File: src/rtl/axis_uncompress_b1_if.sv
// Stream bundle for the address expander: compressed command stream in,
// expanded address stream out. The slave modport is the expander's view.
interface axis_uncompress_b1_if #(
    parameter int ASIZE = 8,
    parameter int LSIZE = 8,
    parameter int SSIZE = 8
);
    localparam int CW = 1 + SSIZE + ASIZE + LSIZE;

    logic [CW-1:0]    s_tdata;
    logic             s_tvalid;
    logic             s_tready;
    logic             s_tlast;
    logic [ASIZE-1:0] m_tdata;
    logic             m_tvalid;
    logic             m_tready;
    logic             m_tlast;
    logic [1:0]       m_tuser;

    modport slave (
        input  s_tdata, s_tvalid, s_tlast, m_tready,
        output s_tready, m_tdata, m_tvalid, m_tlast, m_tuser
    );

    modport master (
        output s_tdata, s_tvalid, s_tlast, m_tready,
        input  s_tready, m_tdata, m_tvalid, m_tlast, m_tuser
    );
endinterface

File: src/rtl/axis_uncompress_b1.sv
// Address expander: each command {wrap, step, addr, len} becomes len+1 address
// beats addr, addr+step, ... with optional wrap inside a 2^WBITS window.
//
// state | meaning
// IDLE  | no beat held, m_tvalid low, ready for a command
// BURST | a beat is on m_tdata; rem_q beats follow it
module axis_uncompress_b1 #(
    parameter int ASIZE = 8,
    parameter int LSIZE = 8,
    parameter int SSIZE = 8,
    parameter int WBITS = 4
) (
    input  logic                  clock,
    input  logic                  rst_n,
    input  logic                  clken,
    axis_uncompress_b1_if.slave   bus
);
    typedef enum logic {
        IDLE  = 1'b0,
        BURST = 1'b1
    } state_t;

    localparam logic [ASIZE-1:0] WMASK = {ASIZE{1'b1}} >> (ASIZE - WBITS);

    state_t           state_q;
    logic [ASIZE-1:0] addr_q;
    logic [LSIZE-1:0] rem_q;
    logic [SSIZE-1:0] step_q;
    logic             wrap_q;
    logic             rec_last_q;
    logic             first_q;

    logic             cmd_wrap;
    logic [SSIZE-1:0] cmd_step;
    logic [ASIZE-1:0] cmd_addr;
    logic [LSIZE-1:0] cmd_len;
    logic             rem_zero;
    logic             s_tready_w;
    logic             accept;
    logic             beat_done;
    logic [ASIZE-1:0] sum_d;
    logic [ASIZE-1:0] next_addr_d;

    assign cmd_len  = bus.s_tdata[LSIZE-1:0];
    assign cmd_addr = bus.s_tdata[LSIZE+ASIZE-1:LSIZE];
    assign cmd_step = bus.s_tdata[LSIZE+ASIZE+SSIZE-1:LSIZE+ASIZE];
    assign cmd_wrap = bus.s_tdata[LSIZE+ASIZE+SSIZE];

    assign rem_zero = (rem_q == '0);

    // Ready looks straight through m_tready so the next command loads in the
    // cycle the current last beat leaves: no bubble between commands.
    assign s_tready_w = clken && ((state_q == IDLE) || (bus.m_tready && rem_zero));
    assign accept     = bus.s_tvalid && s_tready_w;
    assign beat_done  = (state_q == BURST) && bus.m_tready && clken;

    // Next address: full-width add, or only the window bits advance when wrapping.
    always_comb begin
        sum_d       = addr_q + ASIZE'(step_q);
        next_addr_d = sum_d;
        if (wrap_q) begin
            next_addr_d = (addr_q & ~WMASK) | (sum_d & WMASK);
        end
    end

    // Burst sequencer: load on accept, advance per handshake, idle after the last beat.
    always_ff @(posedge clock or negedge rst_n) begin
        if (!rst_n) begin
            state_q    <= IDLE;
            addr_q     <= '0;
            rem_q      <= '0;
            step_q     <= '0;
            wrap_q     <= 1'b0;
            rec_last_q <= 1'b0;
            first_q    <= 1'b0;
        end else if (clken) begin
            if (accept) begin
                state_q    <= BURST;
                addr_q     <= cmd_addr;
                rem_q      <= cmd_len;
                step_q     <= cmd_step;
                wrap_q     <= cmd_wrap;
                rec_last_q <= bus.s_tlast;
                first_q    <= 1'b1;
            end else if (beat_done) begin
                first_q <= 1'b0;
                if (!rem_zero) begin
                    rem_q  <= rem_q - 1'b1;
                    addr_q <= next_addr_d;
                end else begin
                    state_q <= IDLE;
                end
            end
        end
    end

    // Flags are gated by valid so an idle output presents all zeros.
    assign bus.s_tready = s_tready_w;
    assign bus.m_tvalid = (state_q == BURST);
    assign bus.m_tdata  = addr_q;
    assign bus.m_tuser  = {(state_q == BURST) && rem_zero, first_q};
    assign bus.m_tlast  = (state_q == BURST) && rem_zero && rec_last_q;
endmodule

File: src/flat_wrapper.sv
// flat-port wrapper written by rule: the top's interface ports become plain ports
module axis_uncompress_b1_flat 
#(
    parameter int ASIZE = 8,
    parameter int LSIZE = 8,
    parameter int SSIZE = 8,
    parameter int WBITS = 4
)
  (clock, rst_n, clken, bus_s_tdata, bus_s_tvalid, bus_s_tlast, bus_m_tready, bus_s_tready, bus_m_tdata, bus_m_tvalid, bus_m_tlast, bus_m_tuser);
  axis_uncompress_b1_if #(.ASIZE(ASIZE), .LSIZE(LSIZE), .SSIZE(SSIZE)) bus_i ();
  input  logic clock;
  input  logic rst_n;
  input  logic clken;
  input wire logic [$bits(bus_i.s_tdata)-1:0] bus_s_tdata;
  input wire logic [$bits(bus_i.s_tvalid)-1:0] bus_s_tvalid;
  input wire logic [$bits(bus_i.s_tlast)-1:0] bus_s_tlast;
  input wire logic [$bits(bus_i.m_tready)-1:0] bus_m_tready;
  output wire logic [$bits(bus_i.s_tready)-1:0] bus_s_tready;
  output wire logic [$bits(bus_i.m_tdata)-1:0] bus_m_tdata;
  output wire logic [$bits(bus_i.m_tvalid)-1:0] bus_m_tvalid;
  output wire logic [$bits(bus_i.m_tlast)-1:0] bus_m_tlast;
  output wire logic [$bits(bus_i.m_tuser)-1:0] bus_m_tuser;
  assign bus_i.s_tdata = bus_s_tdata;
  assign bus_i.s_tvalid = bus_s_tvalid;
  assign bus_i.s_tlast = bus_s_tlast;
  assign bus_i.m_tready = bus_m_tready;
  assign bus_s_tready = bus_i.s_tready;
  assign bus_m_tdata = bus_i.m_tdata;
  assign bus_m_tvalid = bus_i.m_tvalid;
  assign bus_m_tlast = bus_i.m_tlast;
  assign bus_m_tuser = bus_i.m_tuser;
  axis_uncompress_b1 #(.ASIZE(ASIZE), .LSIZE(LSIZE), .SSIZE(SSIZE), .WBITS(WBITS)) u_core (.clock(clock), .rst_n(rst_n), .clken(clken), .bus(bus_i));
endmodule
File: config.mk
export PLATFORM = ihp-sg13g2
export DESIGN_NAME = axis_uncompress_b1_flat
export DESIGN_NICKNAME = d
export VERILOG_FILES = /design/src/rtl/axis_uncompress_b1_if.sv /design/src/rtl/axis_uncompress_b1.sv /design/src/flat_wrapper.sv
export SDC_FILE = /design/constraint.sdc
export NUM_CORES = 1
export LEC_CHECK = 0
export BUFFER_PORTS_ARGS = -buffer_cell sg13g2_buf_2
export CAP_MARGIN = 15
export CORE_ASPECT_RATIO = 1.25
export CORE_MARGIN = 24
export CORE_UTILIZATION = 35
export CTS_CLUSTER_DIAMETER = 100
export CTS_CLUSTER_SIZE = 5
export DETAILED_ROUTE_END_ITERATION = 8
export MAX_ROUTING_LAYER = Metal4
export PLACE_DENSITY_LB_ADDON = 0.05
export SYNTH_ARGS = -nofsm -noshare
export SYNTH_HDL_FRONTEND = slang
export SYNTH_SLANG_ARGS = --single-unit
File: constraint.sdc
create_clock -name clock -period 1.6 [get_ports clock]
set_input_delay 0.08 -clock clock [delete_from_list [all_inputs] [get_ports clock]]
set_output_delay 0.08 -clock clock [all_outputs]
set_load 0.1 [all_outputs]
== Word-level counts from Yosys, hierarchy flattened ==
Cells that the tools add are included.
Widths: inputs -> output; s select.

* Bits of input ports: 31
* Bits in latches: 0
* Memories: 0
* Bits in read-only memories: 0
* Word-level logic and storage cells: 39
* RAM bits: 0
* Output and inout port bits: 13
* Flip-flop bits (word level): 28

* Magnitude comparators: 0
* Shift-type cells: 0
* Reductions and logical operators: 15
* Add/sub/neg operators: 2
* Div/mod/pow operators: 0
* $mul: 0
* Bitwise gates (word level): 2
* Mux-type cells: 12
* Equal/unequal tests: 1

{| class="wikitable"
|+ Operator list
! cell !! number
|-
| $mux 8 || 7
|-
| $add 8x8->8 || 1
|-
| $logic_not 8->1 || 1
|-
| $or 8x4->8 || 1
|-
| $sub 8x1->8 const B || 1
|-
| $logic_and 1x1->1 || 7
|-
| $reduce_and 3->1 || 2
|-
| $mux 1 || 5
|-
| $reduce_and 2->1 || 2
|-
| $reduce_bool 2->1 || 2
|-
| $ne 2x2->1 const B || 1
|-
| $logic_or 1x1->1 || 1
|-
| $not 1->1 || 1
|}

== Longest topological paths before layout ==
Gate-level depths: netlist of the first run.

* Word-level depth: 7
* Mapped depth: 8
* Depth with buffers taken out: 7

== Least setup slack after synthesis of the first run ==
Ideal clock, no wire load.

* Path kind: register to output
* Start: register u_core.rem_q[0]
* End: output bus_m_tlast
* Data required time: 1.520 ns
* Slack: -0.213 ns
* Cell stages (with the launch flop): 5
* Data arrival time: 1.733 ns
* Path buffers: 0
* Cell sequence: dfrbpq_1 or3_1 or4_1 nor2_1 and2_1

* Cells in the longest elaborated chain, start to end: 3

{| class="wikitable"
|+ RTL lines
! item !! RTL line !! text
|-
| from (decl) || axis_uncompress_b1.sv:27 || <nowiki>logic [LSIZE-1:0] rem_q;</nowiki>
|-
| from (signal assigned) || axis_uncompress_b1.sv:80 || <nowiki>rem_q <= cmd_len;</nowiki>
|-
| from (signal assigned) || axis_uncompress_b1.sv:88 || <nowiki>rem_q <= rem_q - 1'b1;</nowiki>
|-
| $logic_not 8->1 || axis_uncompress_b1.sv:49 || <nowiki>assign rem_zero = (rem_q == '0);</nowiki>
|-
| $logic_and 1x1->1 || - ||
|-
| net bus_m_tuser[1] || flat_wrapper.sv:22 || <nowiki>output wire logic [$bits(bus_i.m_tuser)-1:0] bus_m_tuser;</nowiki>
|-
| $logic_and 1x1->1 || axis_uncompress_b1.sv:102 || <nowiki>assign bus.m_tlast = (state_q == BURST) && rem_zero && rec_last_q;</nowiki>
|-
| to (decl) || flat_wrapper.sv:21 || <nowiki>output wire logic [$bits(bus_i.m_tlast)-1:0] bus_m_tlast;</nowiki>
|}

The timed path passes the listed nets, and every way through them passes these cells.

== Worst setup path in the final report of the first run ==
* Start: register u_core.rem_q[0]
* End: register u_core.addr_q[7], in the netlist u_core.bus.m_tdata[7]

* Cells in the longest elaborated chain, start to end: 7
* Elaborated cells between the ends (all ways): 9
* Classes of those cells: 1 x eq/ne; 1 x mux; 7 x reduce/logical

{| class="wikitable"
|+ RTL lines
! item !! RTL line !! text
|-
| $logic_not 8->1 (*) || axis_uncompress_b1.sv:49 ||
|-
| $logic_and 1x1->1 || axis_uncompress_b1.sv:53 || <nowiki>assign s_tready_w = clken && ((state_q == IDLE) || (bus.m_tready && rem_zero));</nowiki>
|-
| $logic_or 1x1->1 || axis_uncompress_b1.sv:53 ||
|-
| $logic_and 1x1->1 || axis_uncompress_b1.sv:53 ||
|-
| $logic_and 1x1->1 || axis_uncompress_b1.sv:54 || <nowiki>assign accept = bus.s_tvalid && s_tready_w;</nowiki>
|-
| $ne 2x2->1 (no line) or $reduce_bool 2->1 (tied branches) || - ||
|-
| $reduce_and 3->1 (no line) || - ||
|-
| to (signal assigned) || axis_uncompress_b1.sv:79 || <nowiki>addr_q <= cmd_addr;</nowiki>
|-
| to (signal assigned) || axis_uncompress_b1.sv:89 || <nowiki>addr_q <= next_addr_d;</nowiki>
|-
| to (decl) || axis_uncompress_b1.sv:26 || <nowiki>logic [ASIZE-1:0] addr_q;</nowiki>
|}

Mark *: on every way between the ends. The rest lies on a longest branch, timed or not.
A chain may end at the register's enable or synchronous reset.

==> results of run 1 <==
-- power groups by stage --
stage / logic, W / registers [W] / clock network [W]
finish: 0.00137 / 0.00162 / 0.000269
global route: 0.00151 / 0.00165 / 0.000316
CTS: 0.00137 / 0.00162 / 0.000288
detailed placement: 0.00136 / 0.00163 / 0
global placement: 0.00135 / 0.00162 / 0
floorplan: 0.000758 / 0.00192 / 0
-- final timing paths --
path,cells past startpoint,endpoint,startpoint,slack [ps]
worst max-delay path,8,u_core.bus.m_tdata[7],u_core.rem_q[0],130
worst min-delay path,3,u_core.step_q[7],bus_s_tdata[23],30
worst max register to register,8,u_core.bus.m_tdata[7],u_core.rem_q[0],130
worst min register to register,2,u_core.rem_q[3],u_core.rem_q[3],310
max in group asynchronous,2,u_core.bus.m_tdata[4],rst_n,1150
min in group asynchronous,1,u_core.bus.m_tvalid,rst_n,120
-- critical path, stage by stage (launching register included) --
cell and delay (ps):
dfrbpq_1 220, or3_1 210, nor4_2 240, a21oi_2 120
nor2_2 130, buf_4 150, o21ai_1 70, a221oi_1 140
o21ai_1 70
-- cells by family (layout without fill, tap and decap cells) --
family / Yosys count / in the layout / share of synthesized area, %
AO/OA/AOI/OAI: 43 / 43 / 14.1
XOR/XNOR: 13 / 13 / 6.32
buffers and inverters: 17 / 76 / 4.43
flip-flops: 28 / 28 / 45.9
multiplexers: 11 / 11 / 6.68
AND/OR/NAND/NOR: 78 / 78 / 22.6
-- layout make-up --
cell class                 instances  area, um2  area share (%)
multi-input combinational        145       1490            42.2
sequential                        28       1370            38.8
timing repair buffer              61        546            15.4
clock buffer                       5       72.6            2.05
inverter                          10       54.4            1.54
-- registers in the layout (all words and copies together) (netlist names) --
signal	count
u_core.bus.m_tdata	8
u_core.bus.m_tvalid	1
u_core.first_q	1
u_core.rec_last_q	1
u_core.rem_q	8
u_core.step_q	8
u_core.wrap_q	1
-- cells in the final DEF (no fill, tap or decap), types with 4 or more instances in the layout --
master / count
nor3_1: 7
a22oi_1: 9
nand2_1: 27
inv_1: 10
buf_1: 15
a21oi_1: 4
nand3_1: 5
nor2_1: 15
nand2b_1: 5
xnor2_1: 7
xor2_1: 6
buf_2: 44
mux2_1: 11
dfrbpq_1: 28
buf_4: 6
o21ai_1: 26
-- timing repair --
action	in CTS	in global routing
setup buffers	0	4
setup endpoints to repair	0	2
gates resized for setup	0	1
-- cell usage after synthesis, drive strengths merged --
cell    count
dfrbpq     28
nand2      27
o21ai      26
nor2       17
mux2       11
inv        10
a22oi       9
buf         7
nor3        7
xnor2       7
xor2        6
a21oi       5
nand2b      5
nand3       5
and2        3
nand3b      3
or2         3
or3         3
a221oi      2
nor4        2
a21o        1
nand4       1
nor2b       1
or4         1
-- through the flow --
step	utilization [%]	instance area [um2]	worst slack (ps)	std cells
3_3_place_gp	42.3	3430	191	240
4_1_cts	43.2	3500	98.6	245
5_1_grt	43.6	3540	1.74	249
6_report	43.6	3540	126	249
2_1_floorplan	-	2990	118	190
3_5_place_dp	42.3	3430	115	240
-- layer usage --
layer   GRT usage (%)  vias up  share of wire, %
Metal2           11.8      623                59
Metal4              0        0              0.66
Metal3           6.65       14                40
Metal1              -      795                 -
Metal5              -        -                 0
==> summary.txt, run 1 <==
==================================================================================================
Total congestion overflow ...........................................................            0
Total Negative Setup Slacks .........................................................         0 ps
Final Total Pwr .....................................................................    0.00326 W
Internal power contribution .........................................................    0.00202 W
Number of clock sinks ...............................................................           28
Total detailed-routing wirelength ...................................................      6380 um
Die width ...........................................................................       131 um
CTS tree ............................................................................        built
First DRT Iteration DRCs ............................................................           53
Post-synthesis instance area ........................................................     2990 um2
Startpoint kind of the worst setup timing path ......................................     register
Sw frac .............................................................................        38.1%
Total Metal3 wirelength after detailed routing ......................................      2560 um
Leading post-synthesis cells by cell area ........................................... dfrbpq_1 46%, o21ai_1 7.9%, mux2_1 6.7%
Max-slew headroom at the worst pin ..................................................        85.1%
Placer congestion estimate ..........................................................        0.644
Min Clock Period, post-route ........................................................      1470 ps
Warnings, synthesis .................................................................            1
Largest area contributor in the synthesized netlist .................................     dfrbpq_1
Pin count of the biggest net entering global routing ................................            9
Synthesized flop and latch total ....................................................           28
Core Rows ...........................................................................           26
Antenna-violating nets left .........................................................            0
Worst Path Arrival ..................................................................      1550 ps
Die Outline Area ....................................................................    19800 um2
Antenna diode instance count ........................................................            0
Area of the core ....................................................................     8110 um2
Number of distinct library cell variants in the gate-level netlist after synthesis ..           29
Root Driver .........................................................................        buf_4
Clock latency of the later-clocked register in the worst-skew pair ..................       200 ps
Clock tree buffer depth .............................................................            2
CTS H-Tree Depth ....................................................................            2
Signed area change from the synthesized netlist to the final layout .................        18.4%
Hold slack ..........................................................................      33.7 ps
Total count of hold-check failures in the final report ..............................            0
DRC viols ...........................................................................            0
Post-layout net count ...............................................................          282
Mapped Nets .........................................................................          221
1st-pass router iterations ..........................................................            4
Proportion of synthesized chip area in sequential cells .............................        45.9%
Critical Path RT ....................................................................      1680 ps
Power density over the cells ........................................................   920 nW/um2
Reg power frac ......................................................................        49.6%
Critical Path Sink Type .............................................................     register
Maximum clock skew at final layout ..................................................      2.83 ps
Count of hold-fix buffers inserted at cts ...........................................            0
Final slew viol count ...............................................................            0
Via-per-instance ratio ..............................................................         5.75
Total net switching power ...........................................................    0.00124 W
Combinational cell fraction of total power ..........................................        42.1%
Final Setup Violations ..............................................................            0
Total clock buffers created by CTS ..................................................            5
Worst-case vdd ir drop ..............................................................      12.7 mV
Final HPWL DP .......................................................................      5160 um
Clock transition time at the flip-flop clock pins of the worst setup and hold paths .        50 ps
Proportion of netlist area held by the largest area contributor .....................        45.9%
Tap cell count ......................................................................            0
Die span in y .......................................................................       151 um
# IOs ...............................................................................           44
Leakage dissipation .................................................................       298 nW
Antenna violations before repair ....................................................            0
Max Clock Freq ......................................................................      678 MHz
Class of the tightest hold or removal check ......................................... input port to register
Routed length on Metal2 .............................................................      3770 um
Fraction of final layout cells with drive strength greater than 1 ...................        22.1%
Amount of wire on Metal4 after detailed routing .....................................        42 um
Power share of the clock group ......................................................         8.3%
Pin slew with the least headroom to its limit .......................................       375 ps
Total vias in the final route .......................................................         1432
Fraction of the cycle the final worst path needs ....................................        92.1%
Mean instance size in the synthesized netlist .......................................     15.7 um2
CP Class ............................................................................ register to register
Status .............................................................................. finished clean
Filler instances ....................................................................          522
Via count of the first global-routing pass ..........................................         1469
Global-route wire length before repair ..............................................      9860 um
Setup repair after global routing missed its margin .................................           no
Combined global-route utilization of all metal layers ...............................        6.19%
Cell count after synthesis ..........................................................          190
Number of max-fanout violations in the final report .................................            0
Input/output buffers ................................................................           43
Effective utilization at floorplan ..................................................        36.8%
Routed wirelength normalized by instance count ......................................      25.6 um
Max FO, Critical Path ...............................................................            8
Reported max-cap violation count ....................................................            0
==================================================================================================
Power figures use the tool's default switching activity.
==> inputs of run 2 (changes only) <==
==> constraint.sdc (replaced) <==
create_clock -name clock -period 1.7 [get_ports clock]
set_input_delay 0.085 -clock clock [delete_from_list [all_inputs] [get_ports clock]]
set_output_delay 0.085 -clock clock [all_outputs]
set_load 0.1 [all_outputs]
==> summary.txt, run 2 (synthesis results as in run 1) <==
==================================================================================================
Power share of the clock group ......................................................         7.9%
Placed cell areas ...................................................................     3420 um2
Effective utilization at floorplan ..................................................        36.8%
Worst-case vdd ir drop ..............................................................      4.16 mV
Total net switching power ...........................................................    0.00115 W
Die width ...........................................................................       131 um
Critical Path RT ....................................................................      1770 ps
Amount of wire on Metal4 after detailed routing .....................................         5 um
Startpoint of the tightest hold check path .......................................... bus_s_tdata[6]
First DRT Iteration DRCs ............................................................           68
Internal power contribution .........................................................    0.00189 W
Combined global-route utilization of all metal layers ...............................        6.20%
Final HPWL DP .......................................................................      5140 um
Total congestion overflow ...........................................................            0
Final slew viol count ...............................................................            0
Maximum clock skew at final layout ..................................................      5.33 ps
1st-pass router iterations ..........................................................            4
Total Negative Setup Slacks .........................................................         0 ps
Antenna diode instance count ........................................................            0
Commonest cells after routing, fill and taps aside .................................. 46 x buf_2, 28 x dfrbpq_1, 27 x nand2_1
Number of buffers inserted to repair setup after CTS ................................            0
Setup repair after global routing missed its margin .................................           no
Via-per-instance ratio ..............................................................         5.80
Number of clock sinks ...............................................................           28
Clock transition time at the flip-flop clock pins of the worst setup and hold paths .        50 ps
Root Driver .........................................................................        buf_4
Pin count of the biggest net entering global routing ................................            9
Reported max-cap violation count ....................................................            0
Critical Path Sink Type .............................................................     register
Signed area change from the synthesized netlist to the final layout .................        16.8%
Total count of hold-check failures in the final report ..............................            0
Max Clock Freq ......................................................................      663 MHz
Total detailed-routing wirelength ...................................................      6270 um
Total vias in the final route .......................................................         1427
Global-route wire length before repair ..............................................      9950 um
Post-layout net count ...............................................................          279
Routed wirelength normalized by instance count ......................................      25.5 um
Pin slew with the least headroom to its limit .......................................       291 ps
Tap cell count ......................................................................            0
Via count of the first global-routing pass ..........................................         1525
Total clock buffers created by CTS ..................................................            5
Die Outline Area ....................................................................    19800 um2
CTS tree ............................................................................        built
Number of cell instances on the worst register-to-register path .....................            8
Antenna-violating nets left .........................................................            0
Total Metal3 wirelength after detailed routing ......................................      2600 um
Reg power frac ......................................................................        50.3%
CP Class ............................................................................ register to register
Register area .......................................................................     1370 um2
Fraction of final layout cells with drive strength greater than 1 ...................        22.0%
Status .............................................................................. finished clean
Commonest non-fill, non-tap cell in the layout ......................................        buf_2
Core Rows ...........................................................................           26
Sw frac .............................................................................        37.9%
Post-route standard cell area excluding fillers .....................................     3490 um2
Die span in y .......................................................................       151 um
Fraction of the cycle the final worst path needs ....................................        88.7%
CTS H-Tree Depth ....................................................................            2
WHS Path Cells ......................................................................            3
Gates resized, CTS repair ...........................................................            0
Antenna violations before repair ....................................................            0
Input/output buffers ................................................................           43
Filler instances ....................................................................          516
Final Setup Violations ..............................................................            0
Combinational cell fraction of total power ..........................................        41.9%
Clock latency of the later-clocked register in the worst-skew pair ..................       190 ps
Reg2Reg Capture Point ............................................................... u_core.rem_q[2]
# IOs ...............................................................................           44
Sink of the worst hold path ......................................................... u_core.rem_q[6]
Power density over the cells ........................................................   871 nW/um2
DRC viols ...........................................................................            0
Area of the core ....................................................................     8110 um2
Max-slew headroom at the worst pin ..................................................        88.4%
Multi-input gate area ...............................................................     1490 um2
Worst Path Arrival ..................................................................      1580 ps
Min Clock Period, post-route ........................................................      1510 ps
Reg2reg setup slack .................................................................       190 ps
Launch point of the worst reg-to-reg path ........................................... u_core.rem_q[0]
Max FO, Critical Path ...............................................................            7
Number of max-fanout violations in the final report .................................            0
Highest routing layer actually used .................................................       Metal4
Routed length on Metal2 .............................................................      3670 um
Count of hold-fix buffers inserted at cts ...........................................            0
Class of the tightest hold or removal check ......................................... input port to register
Startpoint kind of the worst setup timing path ......................................     register
Clock tree buffer depth .............................................................            2
Placer congestion estimate ..........................................................        0.637
Leakage dissipation .................................................................       303 nW
==================================================================================================
run 2: critical path, stage by stage, from the launching register on:
cell and delay, ps:
dfrbpq_1 220, or3_1 220, nor4_2 150, buf_1 180, nor2_1 170, buf_1 120, nor2_1 150, o21ai_1 110
nand2_1 50
run 2: cell type report:
class	instances	area share, %
clock buffer	5	2.08
inverter	10	1.56
multi-input combinational	145	42.6
sequential	28	39.3
timing repair buffer	58	14.4
run 2: worst max path at each step:
stage	from	to	slack, ps	depth (start not counted)
global placement	u_core.rem_q[0]	u_core.rem_q[4]	260	8
CTS	u_core.rem_q[0]	u_core.rem_q[2]	210	8
floorplan	u_core.rem_q[0]	bus_s_tready	210	4
finish	u_core.rem_q[0]	u_core.rem_q[2]	190	8
detailed placement	u_core.rem_q[0]	u_core.rem_q[2]	240	8
global route	u_core.rem_q[0]	u_core.rem_q[2]	40	8
run 2: metrics by stage:
| step | cells | setup slack, ps | hold slack (ps) | util (%) | total power (W) |
|---|---|---|---|---|---|
| floorplan | 190 | 213 | 181 | - | 0.00252 |
| global placement | 241 | 258 | 248 | 42.1 | 0.00280 |
| detailed placement | 241 | 240 | 249 | 42.1 | 0.00282 |
| CTS | 246 | 214 | 39.0 | 43.0 | 0.00307 |
| global route | 246 | 41.6 | 34.1 | 43.0 | 0.00324 |
| finish | 246 | 192 | 48.1 | 43.0 | 0.00304 |
run 2: per-layer routing:
metal | vias up | track usage [%]
Metal5 | - | -
Metal4 | 0 | 0
Metal3 | 4 | 6.81
Metal2 | 630 | 11.6
Metal1 | 793 | -
run 2: power by group through the flow:
stage / Clock, W / Sequential (W) / Combinational [W]
2_1_floorplan: 0 / 0.00181 / 0.000713
3_3_place_gp: 0 / 0.00153 / 0.00127
3_5_place_dp: 0 / 0.00154 / 0.00128
4_1_cts: 0.000253 / 0.00153 / 0.00128
5_1_grt: 0.000274 / 0.00157 / 0.00139
6_report: 0.000239 / 0.00153 / 0.00127
==> inputs of run 3 (changes only) <==
--- a/config.mk
+++ b/config.mk
@@ -5,6 +5,7 @@
 export SDC_FILE = /design/constraint.sdc
 export NUM_CORES = 1
 export LEC_CHECK = 0
+export ABC_AREA = 1
 export BUFFER_PORTS_ARGS = -buffer_cell sg13g2_buf_2
 export CAP_MARGIN = 15
 export CORE_ASPECT_RATIO = 1.25
==> summary.txt, run 3 <==
==================================================================================================
Pin count of the biggest net entering global routing ................................            9
Synthesized flop and latch total ....................................................           28
Final worst setup slack .............................................................       165 ps
Worst-case vdd ir drop ..............................................................      6.78 mV
Number of max-fanout violations in the final report .................................            0
Core Rows ...........................................................................           25
Clock latency of the later-clocked register in the worst-skew pair ..................       200 ps
Placed cell areas ...................................................................     3160 um2
Commonest non-fill, non-tap cell in the layout ......................................        buf_2
Clock tree buffer depth .............................................................            2
1st-pass router iterations ..........................................................            4
Final Total Pwr .....................................................................    0.00304 W
Crit-path cells ..................................................................... nor2_2 -> nand2_2 -> nor2_2 -> nand2_2 -> nor2_2 -> nand2b_2 -> nor2_2 -> nand3_1 -> o21ai_1 -> nand2_2 -> buf_1 -> buf_4 -> mux2_1
Most instantiated cells after synthesis ............................................. 39 x nand2_1, 28 x dfrbpq_1, 15 x nand3_1
Cell count after synthesis ..........................................................          165
Max Clock Freq ......................................................................      652 MHz
Total count of hold-check failures in the final report ..............................            0
Power density over the cells ........................................................   924 nW/um2
Final HPWL DP .......................................................................      4630 um
Reg power frac ......................................................................        49.2%
Antenna violations before repair ....................................................            0
Tap cell count ......................................................................            0
Post-synthesis instance area ........................................................     2710 um2
Total congestion overflow ...........................................................            0
Register area .......................................................................     1380 um2
Most frequent cell after synthesis ..................................................      nand2_1
Worst setup slack after placement ...................................................       106 ps
Antenna diode instance count ........................................................            0
Clock transition time at the flip-flop clock pins of the worst setup and hold paths .        50 ps
Proportion of netlist area held by the largest area contributor .....................        50.6%
Largest incremental delay on the critical path ......................................       210 ps
Leading post-synthesis cells by cell area ........................................... dfrbpq_1 51%, nand2_1 10%, mux2_1 6.7%
Via-per-instance ratio ..............................................................         5.42
Critical Path RT ....................................................................      1780 ps
Slowest cell on crit path ...........................................................     dfrbpq_2
DRC viols ...........................................................................            0
Total net switching power ...........................................................    0.00112 W
Total vias in the final route .......................................................         1220
Min Clock Period, post-route ........................................................      1530 ps
Max FO, Critical Path ...............................................................            8
Commonest cells after routing, fill and taps aside .................................. 45 x buf_2, 35 x nand2_1, 26 x dfrbpq_1
Effective utilization at floorplan ..................................................        36.7%
Die Outline Area ....................................................................    18600 um2
Maximum clock skew at final layout ..................................................      1.69 ps
Post-route standard cell area excluding fillers .....................................     3290 um2
Root Driver .........................................................................        buf_4
Reported max-cap violation count ....................................................            0
Global-route wire length before repair ..............................................      8850 um
Internal power contribution .........................................................    0.00191 W
Placer congestion estimate ..........................................................        0.648
Final slew viol count ...............................................................            0
Combined global-route utilization of all metal layers ...............................        6.09%
Number of clock sinks ...............................................................           28
Mapped Nets .........................................................................          196
Number of distinct library cell variants in the gate-level netlist after synthesis ..           25
Critical Path Sink Type .............................................................     register
Routed wirelength normalized by instance count ......................................      25.4 um
Antenna-violating nets left .........................................................            0
Fraction of the cycle the final worst path needs ....................................        90.3%
Cell with the most instances on the worst path ......................................       nor2_2
Final Setup Violations ..............................................................            0
First DRT Iteration DRCs ............................................................           65
Area of the core ....................................................................     7390 um2
Most used flip-flop cell after synthesis ............................................     dfrbpq_1
Signed area change from the synthesized netlist to the final layout .................        21.2%
Pin slew with the least headroom to its limit .......................................       234 ps
Worst Path Arrival ..................................................................      1620 ps
Combinational cell fraction of total power ..........................................        42.1%
Proportion of synthesized chip area in sequential cells .............................        50.6%
Total detailed-routing wirelength ...................................................      5720 um
Input/output buffers ................................................................           43
Class of the tightest hold or removal check ......................................... input port to register
Die span in y .......................................................................       146 um
Largest area contributor in the synthesized netlist .................................     dfrbpq_1
Warnings, synthesis .................................................................            1
Max-slew headroom at the worst pin ..................................................        90.7%
Filler instances ....................................................................          469
CP Class ............................................................................ register to register
Multi-input gate area ...............................................................     1250 um2
Total clock buffers created by CTS ..................................................            5
Leakage dissipation .................................................................       270 nW
Mean instance size in the synthesized netlist .......................................     16.4 um2
Sw frac .............................................................................        37.0%
Post-layout net count ...............................................................          256
# IOs ...............................................................................           44
Status .............................................................................. finished clean
Die width ...........................................................................       127 um
CTS H-Tree Depth ....................................................................            2
Fraction of final layout cells with drive strength greater than 1 ...................        30.7%
Startpoint kind of the worst setup timing path ......................................     register
Via count of the first global-routing pass ..........................................         1340
Power share of the clock group ......................................................         8.7%
CTS tree ............................................................................        built
==================================================================================================
## run 3: what timing repair did
action	4_1_cts	5_1_grt
resized for setup	0	0
endpoints found under the hold margin	0	0
setup buffers	0	6
setup endpoints to repair	0	23
hold buffers	0	0
## run 3: kinds of logic (layout without fill, tap and decap cells)
family | after synthesis | after routing | share of synthesized area, %
AND/OR/NAND/NOR | 81 | 81 | 25.2
multiplexers | 10 | 10 | 6.69
buffers and inverters | 14 | 74 | 3.68
XOR/XNOR | 12 | 12 | 6.43
flip-flops | 28 | 28 | 50.6
AO/OA/AOI/OAI | 20 | 20 | 7.42
## run 3: cell type report
cell class,instances,area share (%)
Multi-Input combinational cell,123,38.2
Timing Repair Buffer,57,15.3
Sequential cell,28,41.9
Inverter,10,2.04
Clock buffer,7,2.65
## run 3: metal layers
layer | track usage (%) | wire, um
Metal5 | - | 0
Metal4 | 0 | 9
Metal3 | 6.48 | 2330
Metal2 | 11.7 | 3380
## run 3: worst paths after layout
path | slack, ps | end | startpoint | depth (start not counted)
worst max register to register | 170 | u_core.step_q[2] | u_core.rem_q[0] | 13
max in group asynchronous | 1100 | u_core.step_q[6] | rst_n | 3
worst min-delay path | 50 | u_core.rem_q[7] | bus_s_tdata[7] | 3
worst max-delay path | 170 | u_core.step_q[2] | u_core.rem_q[0] | 13
worst min register to register | 320 | u_core.first_q | u_core.first_q | 1
min in group asynchronous | 70 | u_core.step_q[0] | rst_n | 1
## run 3: power by group through the flow
stage | registers [W] | clock network, W | logic (W)
floorplan | 0.00181 | 0 | 0.000710
global placement | 0.00150 | 0 | 0.00125
detailed placement | 0.00151 | 0 | 0.00128
CTS | 0.00150 | 0.000277 | 0.00129
global route | 0.00152 | 0.000305 | 0.00139
finish | 0.00149 | 0.000263 | 0.00128
## run 3: per-stage QoR
step / utilization, % / hold WS, ps / setup TNS, ps / instances
CTS: 43.9 / 46.9 / 0 / 219
global route: 44.4 / 37.1 / -10.4 / 225
finish: 44.4 / 49.7 / 0 / 225
global placement: 42.7 / 262 / 0 / 212
detailed placement: 42.7 / 262 / 0 / 212
floorplan: - / 178 / -4720 / 165
## run 3: critical path, delay by kind of cell (launching register included)
kind	cells	cell delay, ps
simple gates	9	780
buf+inv	2	210
flops	1	210
mux	1	140
compound gates	1	80
